<file path="src/rtl/estagio_ula_n.sv">
// rtl/estagio_ula_n.sv - clocked dual-rail ALU pipeline stage with four-phase DATA/NULL handshake
// Optional feature macro: ESTAGIO_ULA_N_ILLEGAL_DET_EN (illegal 11 codeword detection, sticky err)
module estagio_ula_n #(
  parameter int W = 8
) (
  input  logic           clk,
  input  logic           rst,
  input  logic           ack_in,
  input  logic [2*W-1:0] a,
  input  logic [2*W-1:0] b,
  input  logic [3:0]     opr,
  output logic           ack_out,
  output logic [2*W-1:0] soma,
  output logic [1:0]     of,
  output logic [1:0]     zero,
  output logic [1:0]     neg,
  output logic [1:0]     cout,
  output logic           err
);

  localparam int NP = 2 * W + 2;

  typedef enum logic {S_NULL = 1'b0, S_DATA = 1'b1} state_t;

  state_t state_q, state_d;

  // Captured result, single-rail: {r, of, zero, neg, carry}
  logic [W+3:0] res_q, res_d;
  logic         err_q, err_d;

  logic [2*NP-1:0] pairs;
  logic            all_data, all_null, any_illegal;

  logic [W-1:0] a_x, b_x, r;
  logic [W:0]   sum;
  logic [1:0]   op;
  logic         ovf, carry;

  assign pairs = {opr, b, a};

  // Completion detection over every input pair
  always_comb begin
    all_data    = 1'b1;
    all_null    = 1'b1;
    any_illegal = 1'b0;
    for (int i = 0; i < NP; i++) begin
      if (pairs[2*i +: 2] == 2'b11) any_illegal = 1'b1;
      if (pairs[2*i +: 2] != 2'b00) all_null = 1'b0;
`ifdef ESTAGIO_ULA_N_ILLEGAL_DET_EN
      if (!(^pairs[2*i +: 2])) all_data = 1'b0;
`else
      // An 11 pair counts as a valid logic 1
      if (pairs[2*i +: 2] == 2'b00) all_data = 1'b0;
`endif
    end
`ifdef ESTAGIO_ULA_N_ILLEGAL_DET_EN
    if (any_illegal) begin
      all_data = 1'b0;
      all_null = 1'b0;
    end
`endif
  end

  // Single-rail decode (rail1) and ALU evaluation
  always_comb begin
    for (int i = 0; i < W; i++) begin
      a_x[i] = a[2*i+1];
      b_x[i] = b[2*i+1];
    end
    op    = {opr[3], opr[1]};
    sum   = '0;
    r     = '0;
    ovf   = 1'b0;
    carry = 1'b0;
    case (op)
      2'b00: begin
        sum   = {1'b0, a_x} + {1'b0, b_x};
        r     = sum[W-1:0];
        carry = sum[W];
        ovf   = (a_x[W-1] == b_x[W-1]) && (r[W-1] != a_x[W-1]);
      end
      2'b01: begin
        // carry here means "no borrow"
        sum   = {1'b0, a_x} + {1'b0, ~b_x} + {{W{1'b0}}, 1'b1};
        r     = sum[W-1:0];
        carry = sum[W];
        ovf   = (a_x[W-1] != b_x[W-1]) && (r[W-1] != a_x[W-1]);
      end
      2'b10: r = a_x & b_x;
      default: r = a_x ^ b_x;
    endcase
    res_d = {r, ovf, (r == '0), r[W-1], carry};
  end

  // Sticky illegal-codeword flag
  always_comb begin
`ifdef ESTAGIO_ULA_N_ILLEGAL_DET_EN
    err_d = err_q | any_illegal;
`else
    err_d = 1'b0;
`endif
  end

  // State, result and error registers; reset clears everything
  always_ff @(posedge clk) begin
    if (rst) begin
      state_q <= S_NULL;
      res_q   <= '0;
      err_q   <= 1'b0;
    end else begin
      state_q <= state_d;
      err_q   <= err_d;
      if (state_q == S_NULL && state_d == S_DATA) res_q <= res_d;
    end
  end

  // Next state: synchronous C-element, holds on anything but a full wavefront with matching ack
  always_comb begin
    state_d = state_q;
    case (state_q)
      S_NULL:  if (all_data && !ack_in) state_d = S_DATA;
      default: if (all_null && ack_in)  state_d = S_NULL;
    endcase
  end

  // Outputs: dual-rail encode of the captured result in S_DATA, all NULL otherwise
  always_comb begin
    ack_out = 1'b0;
    soma    = '0;
    of      = 2'b00;
    zero    = 2'b00;
    neg     = 2'b00;
    cout    = 2'b00;
    if (state_q == S_DATA) begin
      ack_out = 1'b1;
      for (int i = 0; i < W; i++) begin
        soma[2*i+1] = res_q[i+4];
        soma[2*i]   = ~res_q[i+4];
      end
      of   = {res_q[3], ~res_q[3]};
      zero = {res_q[2], ~res_q[2]};
      neg  = {res_q[1], ~res_q[1]};
      cout = {res_q[0], ~res_q[0]};
    end
    err = err_q;
  end

endmodule

</file>
<file path="config.mk">
export PLATFORM = asap7
export DESIGN_NAME = estagio_ula_n
export DESIGN_NICKNAME = d
export VERILOG_FILES = /design/src/rtl/estagio_ula_n.sv
export SDC_FILE = /design/constraint.sdc
export NUM_CORES = 1
export LEC_CHECK = 0
export BUFFER_PORTS_ARGS = -buffer_cell BUFx2_ASAP7_75t_R
export CORE_MARGIN = 1
export CORE_UTILIZATION = 54
export CORNER = TC
export DETAILED_ROUTE_END_ITERATION = 6
export PLACE_DENSITY = 0.84
export SLEW_MARGIN = 20
export SYNTH_ARGS = -nofsm -noshare
export SYNTH_HDL_FRONTEND = slang
export SYNTH_SLANG_ARGS = --single-unit
</file>
<file path="constraint.sdc">
# times in ps, capacitances in fF
create_clock -name clk -period 490 [get_ports clk]
set_input_delay 24.5 -clock clk [delete_from_list [all_inputs] [get_ports clk]]
set_output_delay 24.5 -clock clk [all_outputs]
set_load 3 [all_outputs]
</file>
<file path="asap7_excerpts/config.mk">
# From asap7/config.mk (excerpt)
# A value set with ?= is a default, which the design's own settings replace.
export DONT_USE_CELLS          = *x1p*_ASAP7* *xp*_ASAP7*
export DONT_USE_CELLS          += SDF* ICG*
export MIN_ROUTING_LAYER       ?= M2
export MIN_CLK_ROUTING_LAYER   ?= M4
export MAX_ROUTING_LAYER       ?= M7
</file>
<file path="asap7_excerpts/tech.lef">
# From asap7/lef/asap7_tech_1x_201209.lef (excerpt)
LAYER M2
  TYPE ROUTING ;
  DIRECTION HORIZONTAL ;
  WIDTH 0.018 ;
  PITCH 0.045 0.036 ;
END M2
LAYER M3
  TYPE ROUTING ;
  DIRECTION VERTICAL ;
  PITCH 0.036 ;
  WIDTH 0.018 ;
END M3
LAYER M4
  TYPE ROUTING ;
  DIRECTION HORIZONTAL ;
  PITCH 0.048 ;
  WIDTH 0.024 ;
END M4
LAYER M5
  TYPE ROUTING ;
  DIRECTION VERTICAL ;
  PITCH 0.048 ;
  WIDTH 0.024 ;
END M5
LAYER M6
  TYPE ROUTING ;
  DIRECTION HORIZONTAL ;
  PITCH 0.064 ;
  WIDTH 0.032 ;
END M6
LAYER M7
  TYPE ROUTING ;
  DIRECTION VERTICAL ;
  PITCH 0.064 ;
  WIDTH 0.032 ;
  TYPE ROUTING ;
  DIRECTION VERTICAL ;
END M7
# From asap7/lef/asap7sc7p5t_28_R_1x_220121a.lef (excerpt)
SITE asap7sc7p5t
  CLASS CORE ;
  SIZE 0.054 BY 0.270 ;
END asap7sc7p5t
</file>
<file path="asap7_excerpts/setRC.tcl">
# From asap7/setRC.tcl (excerpt)
# Resistance in kohm and capacitance in fF, per um of wire. Final timing uses extracted values instead.
set_layer_rc -layer M2 -resistance 4.62311E-02 -capacitance 1.84542E-01
set_layer_rc -layer M3 -resistance 3.63251E-02 -capacitance 1.53955E-01
set_layer_rc -layer M4 -resistance 2.03083E-02 -capacitance 1.89434E-01
set_layer_rc -layer M5 -resistance 1.93005E-02 -capacitance 1.71593E-01
set_layer_rc -layer M6 -resistance 1.18619E-02 -capacitance 1.76146E-01
set_layer_rc -layer M7 -resistance 1.25311E-02 -capacitance 1.47030E-01
set_wire_rc -signal -resistance 3.23151E-02 -capacitance 1.73323E-01
set_wire_rc -clock -resistance 5.13971E-02 -capacitance 1.44549E-01
</file>
<file path="asap7_excerpts/cells.lib">
/* An excerpt, not the whole library; the values are those that the flow read. It holds, for a
   selection of cell families, the type with the most instances after synthesis of run 1. It also
   covers part of the worst setup path after synthesis of run 1. Some of that path's arcs have their
   delay table, with only the index points near the path's slews and loads. Where several tables fit
   an arc's edges, the slowest sets its delay; tables that set no delay on this path are left out.
   Further tables are examples, with their first few index points only. Units and nominal
   conditions, the same in each file, are given once. Other cells, attributes and tables are
   omitted. */
/* asap7/lib/NLDM/asap7sc7p5t_AO_RVT_TT_nldm_211120.lib.gz */
library (asap7sc7p5t_AO_RVT_TT_nldm_211120) {
  delay_model : table_lookup;
  capacitive_load_unit (1,ff);
  leakage_power_unit : "1pW";
  time_unit : "1ps";
  voltage_unit : "1V";
  nom_temperature : 25;
  nom_voltage : 0.7;
  operating_conditions (PVT_0P7V_25C) {
    process : 1;
    temperature : 25;
    voltage : 0.7;
  }
  lu_table_template (delay_template_7x7_x1) {
    variable_1 : input_net_transition;
    variable_2 : total_output_net_capacitance;
  }
  cell (AO32x1_ASAP7_75t_R) {
    area : 0.11664;
    pin (Y) {
      direction : output;
      function : "(A1 * A2 * A3) + (B1 * B2)";
      max_capacitance : 46.08;
      timing () {
        related_pin : "A1";
        timing_sense : positive_unate;
        timing_type : combinational;
        when : "(A2 * A3 * B1 * !B2)";
        cell_rise (delay_template_7x7_x1) {
          index_1 ("10, 20");
          index_2 ("0.72, 1.44, 2.88");
          values ( \
            "23.6547, 27.4155, 33.9073", \
            "26.7533, 30.5041, 36.9955" \
          );
        }
      }
    }
    pin (A1) {
      direction : input;
      capacitance : 0.502399;
    }
    pin (A2) {
      direction : input;
      capacitance : 0.416872;
    }
    pin (A3) {
      direction : input;
      capacitance : 0.465327;
    }
    pin (B1) {
      direction : input;
      capacitance : 0.443051;
    }
    pin (B2) {
      direction : input;
      capacitance : 0.401133;
    }
  }
}
/* asap7/lib/NLDM/asap7sc7p5t_INVBUF_RVT_TT_nldm_220122.lib.gz */
library (asap7sc7p5t_INVBUF_RVT_TT_nldm_211120) {
  lu_table_template (delay_template_7x7_x1) {
    variable_1 : input_net_transition;
    variable_2 : total_output_net_capacitance;
  }
  cell (BUFx2_ASAP7_75t_R) {
    area : 0.0729;
    leakage_power () {
      value : 136.426;
    }
    pin (Y) {
      direction : output;
      function : "A";
      max_capacitance : 92.16;
    }
    pin (A) {
      direction : input;
      capacitance : 0.534279;
    }
  }
  cell (BUFx3_ASAP7_75t_R) {
    area : 0.08748;
    pin (Y) {
      direction : output;
      function : "A";
      max_capacitance : 92.16;
      timing () {
        related_pin : "A";
        timing_sense : positive_unate;
        timing_type : combinational;
        cell_rise (delay_template_7x7_x1) {
          index_1 ("5, 10");
          index_2 ("2.88, 5.76");
          values ( \
            "17.743, 21.9643", \
            "19.5031, 23.7218" \
          );
        }
      }
    }
    pin (A) {
      direction : input;
      capacitance : 0.62959;
    }
  }
  cell (INVx1_ASAP7_75t_R) {
    area : 0.04374;
    leakage_power () {
      value : 51.1588;
    }
    pin (Y) {
      direction : output;
      function : "!A";
      max_capacitance : 46.08;
    }
    pin (A) {
      direction : input;
      capacitance : 0.619928;
    }
  }
}
/* asap7/lib/NLDM/asap7sc7p5t_OA_RVT_TT_nldm_211120.lib.gz */
library (asap7sc7p5t_OA_RVT_TT_nldm_211120) {
  lu_table_template (delay_template_7x7_x1) {
    variable_1 : input_net_transition;
    variable_2 : total_output_net_capacitance;
  }
  cell (OAI22x1_ASAP7_75t_R) {
    area : 0.1458;
    pin (Y) {
      direction : output;
      function : "(!A1 * !A2) + (!B1 * !B2)";
      max_capacitance : 46.08;
      timing () {
        related_pin : "A1";
        timing_sense : negative_unate;
        timing_type : combinational;
        when : "(!A2 * B1 * !B2)";
        cell_rise (delay_template_7x7_x1) {
          index_1 ("5, 10, 20");
          index_2 ("0.72, 1.44, 2.88");
          values ( \
            "10.3241, 13.2796, 19.0503", \
            "11.5696, 14.5339, 20.3517", \
            "13.8526, 17.0877, 22.938" \
          );
        }
      }
    }
    pin (A1) {
      direction : input;
      capacitance : 1.07027;
    }
    pin (A2) {
      direction : input;
      capacitance : 1.2082;
    }
    pin (B1) {
      direction : input;
      capacitance : 0.978748;
    }
    pin (B2) {
      direction : input;
      capacitance : 1.12179;
    }
  }
}
/* asap7/lib/NLDM/asap7sc7p5t_SIMPLE_RVT_TT_nldm_211120.lib.gz */
library (asap7sc7p5t_SIMPLE_RVT_TT_nldm_211120) {
  lu_table_template (delay_template_7x7_x1) {
    variable_1 : input_net_transition;
    variable_2 : total_output_net_capacitance;
  }
  power_lut_template (power_template_7x7_x1) {
    variable_1 : input_transition_time;
    variable_2 : total_output_net_capacitance;
  }
  cell (AND2x2_ASAP7_75t_R) {
    area : 0.08748;
    leakage_power () {
      value : 149.786;
    }
    pin (Y) {
      direction : output;
      function : "(A * B)";
      max_capacitance : 92.16;
      internal_power () {
        related_pin : "B";
        rise_power (power_template_7x7_x1) {
          index_1 ("5, 10");
          index_2 ("1.44, 2.88, 5.76");
          values ( \
            "0.175097, 0.183024, 0.191141", \
            "0.171715, 0.179555, 0.187858" \
          );
        }
      }
    }
    pin (A) {
      direction : input;
      capacitance : 0.483326;
    }
    pin (B) {
      direction : input;
      capacitance : 0.526322;
    }
  }
  cell (MAJx2_ASAP7_75t_R) {
    area : 0.13122;
    pin (Y) {
      direction : output;
      function : "(A * B) + (A * C) + (B * C)";
      max_capacitance : 92.16;
      timing () {
        related_pin : "C";
        timing_sense : positive_unate;
        timing_type : combinational;
        when : "(A * !B)";
        cell_rise (delay_template_7x7_x1) {
          index_1 ("10, 20, 40, 80");
          index_2 ("1.44, 2.88, 5.76");
          values ( \
            "24.3646, 28.1007, 34.5283", \
            "26.8897, 30.6036, 37.0249", \
            "31.1481, 34.9184, 41.3826", \
            "37.4861, 41.3613, 47.9161" \
          );
        }
      }
    }
    pin (A) {
      direction : input;
      capacitance : 0.597618;
    }
    pin (B) {
      direction : input;
      capacitance : 1.12771;
    }
    pin (C) {
      direction : input;
      capacitance : 0.95901;
    }
  }
  cell (NAND2x1_ASAP7_75t_R) {
    area : 0.08748;
    leakage_power () {
      value : 91.2355;
    }
    pin (Y) {
      direction : output;
      function : "(!A) + (!B)";
      max_capacitance : 46.08;
    }
    pin (A) {
      direction : input;
      capacitance : 0.990183;
    }
    pin (B) {
      direction : input;
      capacitance : 0.990331;
    }
  }
  cell (NOR2x1_ASAP7_75t_R) {
    area : 0.08748;
    leakage_power () {
      value : 82.0628;
    }
    pin (Y) {
      direction : output;
      function : "(!A * !B)";
      max_capacitance : 46.08;
    }
    pin (A) {
      direction : input;
      capacitance : 1.00136;
    }
    pin (B) {
      direction : input;
      capacitance : 1.01718;
    }
  }
}
</file>
; ---- The excerpt's cells in the synthesized netlist of run 1
[synth_cell_usage]
columns = cell_type, n, area_um2
row1 = AND2x2, 27, 2.362
row2 = INVx1, 21, 0.919
row3 = NOR2x1, 18, 1.575
row4 = NAND2x1, 16, 1.400
row5 = BUFx2, 16, 1.166
row6 = MAJx2, 9, 1.181
row7 = AO32x1, 3, 0.350
row8 = BUFx3, 3, 0.262
row9 = OAI22x1, 2, 0.292
row10 = other types (33), 149, 20.587
row11 = total, 264, 30.093

; ---- Worst setup path after synthesis of run 1, arc by arc
; Ideal clock, no wire load.
[synth_launch]
path_type = input port to flip-flop
input_arrival_ps = 24.5
[synth_path_arcs]
columns = cell_type, pins, edges, in_slew_ps, fanout, load_fF, arc_delay_ps, t_out_ps
row1 = BUFx3, A to Y, rise to rise, 0.0, 7, 5.02, 19.1, 43.6
row2 = AO31x2, B to Y, rise to rise, 18.9, 3, 2.08, 29.4, 73.0
row3 = AO32x1, A1 to Y, rise to rise, 16.1, 2, 1.38, 29.0, 102.0
row4 = OR2x2, B to Y, rise to rise, 19.4, 1, 0.62, 20.8, 122.8
row5 = INVx1, A to Y, rise to fall, 7.7, 1, 1.49, 9.5, 132.3
row6 = FAx1, CI to CON, fall to rise, 12.2, 4, 2.70, 36.6, 168.9
row7 = MAJx2, C to Y, rise to rise, 66.3, 1, 0.96, 34.0, 202.9
row8 = MAJx2, C to Y, rise to rise, 11.4, 5, 4.53, 32.1, 235.1
row9 = OA21x2, A2 to Y, rise to rise, 26.0, 1, 0.94, 25.4, 260.5
row10 = XNOR2x2, B to Y, rise to fall, 10.5, 1, 0.53, 33.4, 293.9
row11 = AND2x2, B to Y, fall to fall, 9.0, 1, 1.07, 19.6, 313.5
row12 = OAI22x1, A1 to Y, fall to rise, 9.2, 2, 1.70, 15.4, 328.8
row13 = AO21x1, B to Y, rise to rise, 29.9, 1, 1.03, 21.9, 350.7
row14 = AO31x2, A2 to Y, rise to rise, 14.0, 1, 0.56, 20.9, 371.6
[synth_path_end]
arrival_ps = 371.6
required_time_ps = 470.2
setup_slack_ps = 98.6

==> run metrics, run 1 <==
diode insertion count for antenna repair=0; launch point of the worst reg-to-reg path=state_q; worst slew slack as a fraction of its limit=54.3%; number of nets with antenna violations after routing=0; quantity of hold-fixing buffers added after cts=0; number of instances in the synthesized netlist=264; portion of the clock cycle consumed by the worst path in the final layout=75.9%; setup violation total in the final timing report=0; TritonCTS clock tree=done; pwr/cell area=3040 nW/um^2; max-slew violation total from the final report=0; average size of a mapped cell=0.114 um^2; highest net fanout along the worst path=8; Tightest Pin Transition=146 ps; maximum level of the CTS H-tree=1; global-route wire length before repair=1.05 mm; wirelength, routed=636 um; cell type with the highest aggregate area in the netlist=DFFHQNx1; Area Overhead vs Synth=14.0%; average detailed-routed wire length per instance=1.76 um; kind of critical path=primary input to flip-flop; drt first pass iters=3; warning count from the yosys run=1; number of input and output port buffers inserted=63; total routing usage reported by global routing=8.84%; dominant register cell in the synthesized netlist=DFFHQNx1; count of clock tree sinks=12; worst path arrival time=401 ps; root buf cell=BUFx2; startpoint types=primary input; Netlist Area Pre-Place=30.1 um^2; Worst Setup Slack post-DPL=70.1 ps; Final min period=372 ps; top cells by area in the synthesized netlist=DFFHQNx1 (12%), AND2x2 (7.8%), XNOR2x2 (5.3%), NOR2x1 (5.2%), AO31x2 (4.7%); clk slew on worst S/H paths=23 ps; most frequent cell after synthesis=AND2x2; die boundary width=9.47 um; FFs w/ async S/R, synth=0%; Site Rows=27; dpl hpwl=533 um; post-route clock skew=2.49 ps; peak clock frequency supported by timing=2690 MHz; PostCTS Resize Cnt=0; TritonCTS Buffers=3; hold violation count in the final report=0; beginning of the critical path=b[3]; count of max-cap constraint violations=0; Post-CTS Setup Inserts=0; unrepaired setup endpoints after global routing=no; Initial Util=55.8%; IO Count=65; share of final-layout standard cells stronger than drive strength 1=54.1%; Worst EP required=519 ps; status=finished, final reports clean; drt drc=0; sequential-to-total area share from yosys stat=11.6%; placeable core area=53.9 um^2; vias in the first global route=2432; crit path capture type=flip-flop; number of buffers on the longest clock path=2; setup total negative slack=0 ps; maximum number of pins on one net before global-route repair=23; Remaining Overflow, GRT=0; die area=89.6 um^2; leakage power of the design=28.2 nW; Final Power=104 uW; Clk Latency, worst-skew pair=41 ps; Synthesized Nets=305; hold crit path type=primary input to flip-flop; final weighted congestion in routability-driven placement=0.533; count of nets after finishing=349; highest ir drop seen on vdd=647 uV; die height=9.47 um; total via count in the routed design=2544; synthesis-stage register bit count=12; min-delay src=rst; Vias per Instance=7.05; Worst Slack Setup Final=118 ps; fraction of synthesized cell area taken by the top area cell type=11.6%; Commonest cells post-synth=AND2x2 (27), INVx1 (21), NOR2x1 (18), BUFx2 (16), NAND2x1 (16); number of distinct library cell variants in the gate-level netlist after synthesis=42; initial DRC count=41
==> final timing paths <==
| path | endpoint | slack, ps | depth (start not counted) |
|---|---|---|---|
| hold reg to reg | res_q[6] | 63 | 1 |
| hold / removal | res_q[6] | 17 | 3 |
| setup reg to reg | res_q[2] | 218 | 4 |
| setup / recovery | res_q[2] | 118 | 14 |
==> report_power, final <==
group | internal [mW] | switching [mW]
Clock | 0.00998 | 0.00974
Sequential | 0.0290 | 0.000181
Combinational | 0.0274 | 0.0279
==> cells in the final DEF (no fill, tap or decap), drive strengths merged, types with 9 or more instances in the layout <==
cell type,count
DFFHQN,12
AO21,15
MAJ,9
AND3,10
BUF,69
NAND2,16
AND2,27
OA211,12
OR4,10
XNOR2,10
INV,24
NOR2,18
==> kinds of logic (layout without fill, tap and decap cells) <==
kind of cell | count (synthesis) | after routing | synth area share, %
AOI/OAI and AO/OA | 72 | 72 | 32.0
xor gates and xnor gates | 12 | 12 | 6.40
adders and majority gates | 11 | 11 | 5.28
buffers and inverters | 50 | 93 | 11.8
DFF | 12 | 12 | 11.6
other | 1 | 1 | 0.145
and+or+nand+nor | 106 | 106 | 32.8
==> worst max-delay path: stages <==
cell and delay (ps):
BUFx2 28, AO31x2 37, AO32x1 31, OR2x2 22, INVx1 10, FAx1 40, MAJx2 35, MAJx2 33
OA21x2 26, XNOR2x2 34, AND2x2 20, OAI22x1 16, AO21x1 22, AO31x2 21
==> state kept, by name, indices dropped and copies added, names as in the netlist <==
signal   flops
res_q       11
state_q      1
==> routing by layer <==
layer | GRT usage (%) | up-vias | routed length, um
M2 | 17.9 | 1330 | 224
M1 | - | 1013 | -
M4 | 3.15 | 22 | 77
M5 | 2.51 | 0 | 20
M6 | 0 | 0 | 0
M7 | 0 | - | 0
M3 | 19.0 | 179 | 314
==> through the flow <==
step / instance area (um^2) / instances / util (%) / hold slack, ps
2_1_floorplan: 30.1 / 264 / - / 20.2
3_5_place_dp: 33.9 / 356 / 62.9 / 47.2
3_3_place_gp: 33.9 / 356 / 62.9 / 46.8
4_1_cts: 34.2 / 360 / 63.5 / 0.0262
5_1_grt: 34.3 / 361 / 63.6 / 17.2
6_report: 34.3 / 361 / 63.6 / 17.1
==> cell type report <==
type	count	area, um^2
tie cells	1	0.0437
flip-flops and latches	12	3.50
inverters	24	1.09
multi-input cells	201	23.0
clock buffers	4	0.335
well taps	54	1.57
fillers	292	19.6
repair buffers	65	4.75
No activity file was read; power rests on OpenSTA's default activity.
==> run 2, diff against run 1 <==
--- a/config.mk
+++ b/config.mk
@@ -5,12 +5,13 @@
 export SDC_FILE = /design/constraint.sdc
 export NUM_CORES = 1
 export LEC_CHECK = 0
+export ABC_AREA = 1
 export BUFFER_PORTS_ARGS = -buffer_cell BUFx2_ASAP7_75t_R
 export CORE_MARGIN = 1
-export CORE_UTILIZATION = 54
+export CORE_UTILIZATION = 49
 export CORNER = TC
 export DETAILED_ROUTE_END_ITERATION = 6
-export PLACE_DENSITY = 0.84
+export PLACE_DENSITY = 0.81
 export SLEW_MARGIN = 20
 export SYNTH_ARGS = -nofsm -noshare
 export SYNTH_HDL_FRONTEND = slang
==> constraint.sdc (replaced) <==
# times in ps, capacitances in fF
create_clock -name clk -period 340 [get_ports clk]
set_input_delay 17 -clock clk [delete_from_list [all_inputs] [get_ports clk]]
set_output_delay 17 -clock clk [all_outputs]
set_load 3 [all_outputs]
==> run metrics, run 2 <==
launch point of the worst reg-to-reg path=state_q (unchanged); IO Count=65 (unchanged); critical-path cell list=BUFx2 > NOR2x1 > OAI21x1 > NAND2x1 > AOI22x1 > INVx1 > FAx1 > AO21x1 > AOI21x1 > XOR2x2 > AO21x1 > AOI21x1 > NAND3x1 > AOI21x1 (was BUFx2 > AO31x2 > AO32x1 > OR2x2 > INVx1 > FAx1 > MAJx2 > MAJx2 > OA21x2 > XNOR2x2 > AND2x2 > OAI22x1 > AO21x1 > AO31x2); most common library cell in the layout ignoring fill and taps=BUFx2 (unchanged); setup total negative slack=0 ps (unchanged); initial DRC count=14 (was 41); hold violation count in the final report=0 (unchanged); register bank with the most flops=res_q (unchanged); die height=9.66 um (was 9.47 um); sequential-to-total area share from yosys stat=12.2% (was 11.6%); portion of the clock cycle consumed by the worst path in the final layout=83.3%; cell with the most instances on the worst path=AOI21x1; PostCTS Resize Cnt=0 (unchanged); Site Rows=28 (was 27); Buf/Inv on CP=2 (unchanged); area share of xor/xnor cells in the synthesized design=6.90% (was 6.40%); total routing usage reported by global routing=8.02% (was 8.84%); leakage power of the design=28.3 nW (was 28.2 nW); capture point of the worst reg-to-reg path=res_q[2] (unchanged); cell type with the highest aggregate area in the netlist=NOR2x1 (was DFFHQNx1); fraction of synthesized cell area taken by the top area cell type=15.5% (was 11.6%); highest net fanout along the worst path=6 (was 8); number of cells in the design after placement=381 (was 356); total via count in the routed design=2283 (was 2544); die area=93.3 um^2 (was 89.6 um^2); status=finished, final reports clean (unchanged); Worst Slack Setup Final=56.9 ps (was 118 ps); number of distinct library cell variants in the gate-level netlist after synthesis=38 (was 42); most frequent cell after synthesis=NOR2x1 (was AND2x2); synthesis-stage register bit count=12 (unchanged); DP Area=34.5 um^2 (was 33.9 um^2); crit path capture type=flip-flop (unchanged); number of nets with antenna violations after routing=0 (unchanged); Adder-Cell Fraction of Synth Area=1.88% (was 5.28%); post-synthesis simple-gate area fraction=41.6% (was 32.8%); FFs w/ async S/R, synth=0% (unchanged); dominant register cell in the synthesized netlist=DFFHQNx1 (unchanged); largest stage delay on the critical path=31 ps (was 40 ps); Worst EP required=365 ps (was 519 ps); root buf cell=BUFx2 (unchanged); number of instances in the synthesized netlist=267 (was 264); TritonCTS Buffers=3 (unchanged); Tightest Pin Transition=90.1 ps (was 146 ps); top cells by area in the synthesized netlist=NOR2x1 (16%), DFFHQNx1 (12%), AOI21x1 (11%), AND2x2 (6.1%), NAND2x1 (6.1%) (was DFFHQNx1 (12%), AND2x2 (7.8%), XNOR2x2 (5.3%), NOR2x1 (5.2%), AO31x2 (4.7%)); dpl hpwl=544 um (was 533 um); maximum number of pins on one net before global-route repair=15 (was 23); kind of critical path=primary input to flip-flop (unchanged); count of nets after finishing=371 (was 349); warning count from the yosys run=1 (unchanged); Critical-path top delay cell=FAx1 (unchanged); unrepaired setup endpoints after global routing=no (unchanged); synthesized-area fraction occupied by ao, oa, aoi and oai cells=27.0% (was 32.0%); drt drc=0 (unchanged); Filler Cell Count=347 (was 292); Final min period=283 ps; wirelength, routed=573 um (was 636 um); final hold slack=7.00 ps (was 17.1 ps); Worst Setup Slack post-DPL=10.4 ps (was 70.1 ps); average detailed-routed wire length per instance=1.49 um (was 1.76 um); max-slew violation total from the final report=0 (unchanged); worst path arrival time=308 ps (was 401 ps); FF+latch area=3.50 um^2 (unchanged); global-route wire length before repair=967 um (was 1.05 mm); Clk Latency, worst-skew pair=39 ps (was 41 ps); Netlist Area Pre-Place=28.8 um^2 (was 30.1 um^2); Post-CTS Setup Inserts=0 (unchanged); max FFs per register=11 (unchanged); Layout Cells excl Fill=384 (was 361); Initial Util=49.9% (was 55.8%); worst reg2reg path depth=5 (was 4); worst hold path stage count=2 (was 3); vias in the first global route=2225 (was 2432); quantity of hold-fixing buffers added after cts=0 (unchanged); min-delay src=rst (unchanged); diode insertion count for antenna repair=0 (unchanged); post-route clock skew=2.17 ps (was 2.49 ps); Commonest cells post-synth=NOR2x1 (51), AOI21x1 (26), INVx1 (26), AND2x2 (20), NAND2x1 (20) (was AND2x2 (27), INVx1 (21), NOR2x1 (18), BUFx2 (16), NAND2x1 (16)); family with the most delay on the worst path=compound AO/OA/AOI/OAI gates (unchanged); TritonCTS clock tree=done (unchanged); average size of a mapped cell=0.108 um^2 (was 0.114 um^2); peak clock frequency supported by timing=3530 MHz; Final Power=149 uW (was 104 uW); setup violation total in the final timing report=0 (unchanged); end of the worst hold path=res_q[2] (was res_q[6]); area taken by multi-input logic gates=22.2 um^2 (was 23.0 um^2); share of final-layout standard cells stronger than drive strength 1=41.2% (was 54.1%); count of max-cap constraint violations=0 (unchanged); Vias per Instance=5.95 (was 7.05); Area Overhead vs Synth=20.7% (was 14.0%); hold crit path type=primary input to flip-flop (unchanged); number of input and output port buffers inserted=63 (unchanged); drt first pass iters=2 (was 3); registers with the most flip-flops=res_q (11), state_q (1) (unchanged); pwr/cell area=4300 nW/um^2 (was 3040 nW/um^2); Remaining Overflow, GRT=0 (unchanged); final weighted congestion in routability-driven placement=0.534 (was 0.533); number of buffers on the longest clock path=2 (unchanged); highest ir drop seen on vdd=966 uV (was 647 uV); count of clock tree sinks=12 (unchanged); Synthesized Nets=308 (was 305); die boundary width=9.66 um (was 9.47 um); clk slew on worst S/H paths=20 ps (was 23 ps); most frequent cells in the layout=BUFx2 (66), NOR2x1 (51), INVx1 (26), AOI21x1 (26) (was BUFx2 (67), AND2x2 (27), INVx1 (21)); maximum level of the CTS H-tree=1 (unchanged); FF-to-FF setup slack=106 ps (was 218 ps); largest family of logic cells by synthesized area=simple AND/OR/NAND/NOR gates (unchanged); placeable core area=57.6 um^2 (was 53.9 um^2); startpoint types=primary input (unchanged); final design utilization=60.3% (was 63.6%); Final Cell Area=34.7 um^2 (was 34.3 um^2); worst slew slack as a fraction of its limit=71.9% (was 54.3%)
==> run 2: cell count changes after synthesis, moves of 6 or more <==
cell     delta
OAI21x1    +10
MAJx2       -8
AOI21x1    +22
OR4x1      -10
NOR2x1     +33
NAND3x1     +7
BUFx2      -10
AO31x2      -6
OA211x2    -12
AND3x1      -7
XNOR2x2     -8
AND2x2      -7
==> run 2: worst max-delay path by stage <==
stage	endpoint	slack [ps]	cells past startpoint	from
floorplan	res_q[2]	22	14	b[3]
global placement	res_q[2]	17	14	a[3]
detailed placement	res_q[2]	10	14	a[3]
CTS	res_q[2]	58	14	a[3]
global route	res_q[2]	40	14	a[3]
finish	res_q[2]	57	14	a[3]
==> run 2: cells by family (layout without fill, tap and decap cells) <==
logic type / Yosys count / after routing
DFF: 12 / 12
and+or+nand+nor: 121 / 121
buffers and inverters: 49 / 110
xor gates and xnor gates: 12 / 12
AOI/OAI and AO/OA: 69 / 69
other: 1 / 1
adders and majority gates: 3 / 3
==> run 2: layer usage <==
metal / vias up / GRT usage [%] / wire, um / share of wire (%)
M7: - / 0 / 0 / 0
M6: 0 / 0 / 0 / 0
M5: 0 / 1.04 / 10 / 1.7
M4: 17 / 3.90 / 77 / 13
M3: 122 / 17.5 / 285 / 50
M2: 1179 / 16.1 / 199 / 35
M1: 965 / - / - / -
==> run 2: cell type report <==
class,count,share of cell area (%)
Multi-Input combinational cell,205,64.1
Timing Repair Buffer,68,14.5
Sequential cell,12,10.1
Inverter,39,5.84
Tap cell,56,4.71
Clock buffer,3,0.630
Tie cell,1,0.126
==> run 2: report_power, final <==
group | internal, mW | switching [mW] | total [mW]
sequential | 0.0420 | 0.000181 | 0.0422
combinational | 0.0353 | 0.0509 | 0.0863
clock | 0.00910 | 0.0118 | 0.0209
total | 0.0865 | 0.0628 | 0.149
==> run 3, diff against run 2 <==
--- a/config.mk
+++ b/config.mk
@@ -5,7 +5,7 @@
 export SDC_FILE = /design/constraint.sdc
 export NUM_CORES = 1
 export LEC_CHECK = 0
-export ABC_AREA = 1
+export ABC_AREA = 0
 export BUFFER_PORTS_ARGS = -buffer_cell BUFx2_ASAP7_75t_R
 export CORE_MARGIN = 1
 export CORE_UTILIZATION = 49
==> constraint.sdc (replaced) <==
# times in ps, capacitances in fF
create_clock -name clk -period 251 [get_ports clk]
set_input_delay 12.55 -clock clk [delete_from_list [all_inputs] [get_ports clk]]
set_output_delay 12.55 -clock clk [all_outputs]
set_load 3 [all_outputs]
==> run metrics, run 3 (synthesis results as in run 1) <==
violated checks=negative setup slack; root buf cell=BUFx2 (unchanged); Layout Cells excl Fill=418 (was 384); status=finished, violations left (was finished, final reports clean); beginning of the critical path=a[3] (unchanged); IO Count=65 (unchanged); final hold slack=5.69 ps (was 7.00 ps); count of clock tree sinks=12 (unchanged); hold crit path type=primary input to flip-flop (unchanged); leakage power of the design=37.3 nW (was 28.3 nW); initial DRC count=57 (was 14); launch point of the worst reg-to-reg path=state_q (unchanged); final design utilization=69.1% (was 60.3%); vias in the first global route=2675 (was 2225); combinational share of power=62.1% (was 57.8%); Filler Cell Count=311 (was 347); end of the critical path=res_q[2] (unchanged); drt first pass iters=4 (was 2); Vias per Instance=6.36 (was 5.95); Switching Share=34.3% (was 42.1%); portion of total power attributed to the clock network=12.7% (was 14.0%); FF-to-FF setup slack=63 ps (was 106 ps); Site Rows=28 (unchanged); number of buffers on the longest clock path=2 (unchanged); share of final-layout standard cells stronger than drive strength 1=62.4% (was 41.2%); number of nets with antenna violations after routing=0 (unchanged); hold violation count in the final report=0 (unchanged); crit path capture type=flip-flop (unchanged); drt drc=0 (unchanged); die boundary width=9.84 um (was 9.66 um); critical-path cell list=BUFx12f > AO21x2 > AO32x1 > OR2x2 > INVx2 > FAx1 > MAJx2 > MAJx2 > OA21x2 > XNOR2x2 > AND2x4 > OAI22x1 > AO21x1 > AO31x2 (was BUFx2 > NOR2x1 > OAI21x1 > NAND2x1 > AOI22x1 > INVx1 > FAx1 > AO21x1 > AOI21x1 > XOR2x2 > AO21x1 > AOI21x1 > NAND3x1 > AOI21x1); cell with the most instances on the worst path=MAJx2 (was AOI21x1); registers with the most flip-flops=res_q (11), state_q (1) (unchanged); highest net fanout along the worst path=3 (was 6); Worst Slack Setup Final=-58.0 ps (was 56.9 ps); Clk Latency, worst-skew pair=40 ps (was 39 ps); post-route clock skew=2.58 ps (was 2.17 ps); wirelength, routed=698 um (was 573 um); kind of critical path=primary input to flip-flop (unchanged); count of nets after finishing=405 (was 371); setup total negative slack=-161 ps (was 0 ps); Initial Util=51.2% (was 49.9%); final weighted congestion in routability-driven placement=0.511 (was 0.534); startpoint types=primary input (unchanged); number of cells in the design after placement=413 (was 381); dpl hpwl=605 um (was 544 um); placeable core area=58.8 um^2 (was 57.6 um^2); max-slew violation total from the final report=0 (unchanged); Area Overhead vs Synth=35.1% (was 20.7%); Tightest Pin Transition=50.6 ps (was 90.1 ps); Psw=77.7 uW (was 62.8 uW); highest ir drop seen on vdd=1210 uV (was 966 uV); clk slew on worst S/H paths=20 ps (about the same); diode insertion count for antenna repair=0 (unchanged); TritonCTS clock tree=done (unchanged); most common library cell in the layout ignoring fill and taps=BUFx2 (unchanged); die area=96.7 um^2 (was 93.3 um^2); maximum number of pins on one net before global-route repair=20 (was 15); Remaining Overflow, GRT=0 (unchanged); largest stage delay on the critical path=33 ps (was 31 ps); worst path arrival time=337 ps (was 308 ps); Flop pwr share=25.2% (was 28.3%); Critical-path top delay cell=MAJx2 (was FAx1); maximum level of the CTS H-tree=1 (unchanged); most frequent cells in the layout=BUFx2 (59), BUFx3 (51), AND2x2 (25) (was BUFx2 (66), NOR2x1 (51), INVx1 (26), AOI21x1 (26)); worst slew slack as a fraction of its limit=84.2% (was 71.9%); total via count in the routed design=2659 (was 2283); portion of the clock cycle consumed by the worst path in the final layout=123%; pwr/cell area=5570 nW/um^2 (was 4300 nW/um^2); internal power summed over all cells=149 uW (was 86.5 uW); setup violation total in the final timing report=6 (was 0); register bank with the most flops=res_q (unchanged); number of input and output port buffers inserted=63 (unchanged); peak clock frequency supported by timing=3240 MHz; total routing usage reported by global routing=9.01% (was 8.02%); Final Power=226 uW (was 149 uW); die height=9.84 um (was 9.66 um); count of max-cap constraint violations=0 (unchanged); Worst EP required=279 ps (was 365 ps); TritonCTS Buffers=3 (unchanged); Final min period=309 ps; worst reg2reg path depth=4 (was 5); average detailed-routed wire length per instance=1.67 um (was 1.49 um); capture point of the worst reg-to-reg path=res_q[2] (unchanged); unrepaired setup endpoints after global routing=yes (was no); max FFs per register=11 (unchanged); global-route wire length before repair=1.17 mm (was 967 um)
-- run 3: critical path: cells and delay by family --
kind	cells	cell delay (ps)
AOI/OAI and AO/OA	6	146
adders and majority gates	3	84
and+or+nand+nor	2	44
xor gates and xnor gates	1	26
buffers and inverters	2	23
-- run 3: area by class of cell --
type	instances	area (um^2)	share of cell area [%]
tie cells	1	0.0437	0.108
repair buffers	121	10.9	26.8
flip-flops and latches	12	3.50	8.61
well taps	56	1.63	4.02
inverters	24	1.20	2.94
multi-input cells	201	23.2	57.0
clock buffers	3	0.219	0.538
-- run 3: stage by stage --
stage / cell area, um^2 / setup WS [ps]
final: 40.6 / -58.0
after global routing: 40.6 / -61.9
after CTS: 40.7 / -65.6
after detailed placement: 39.3 / -113
after global placement: 39.3 / -109
after floorplan: 30.8 / -118
-- run 3: worst min path at each step --
stage,start,endpoint,cells after the start
4_1_cts,rst,res_q[6],3
6_report,rst,res_q[6],3
3_5_place_dp,rst,res_q[6],2
2_1_floorplan,rst,res_q[6],1
3_3_place_gp,rst,res_q[6],2
5_1_grt,rst,res_q[6],3
-- run 3: power by group through the flow --
stage	Combinational (mW)	Sequential [mW]	Clock [mW]
6_report	0.141	0.0571	0.0287
5_1_grt	0.146	0.0570	0.0304
4_1_cts	0.141	0.0571	0.0287
3_5_place_dp	0.134	0.0593	0
3_3_place_gp	0.133	0.0593	0
2_1_floorplan	0.0976	0.0593	0
-- run 3: repair_timing --
action / in CTS / in global routing
setup buffers: 3 / 1
hold endpoints to repair: 3 / 0
resized for setup: 26 / 2
pin swaps: 17 / 10
setup endpoints to repair: 18 / 6
hold buffers: 1 / 0
-- run 3: layer usage --
layer	track usage [%]	wire length, um
M3	20.7	368
M6	0	0
M2	17.6	249
M5	2.69	21
M7	0	0
M4	2.08	58
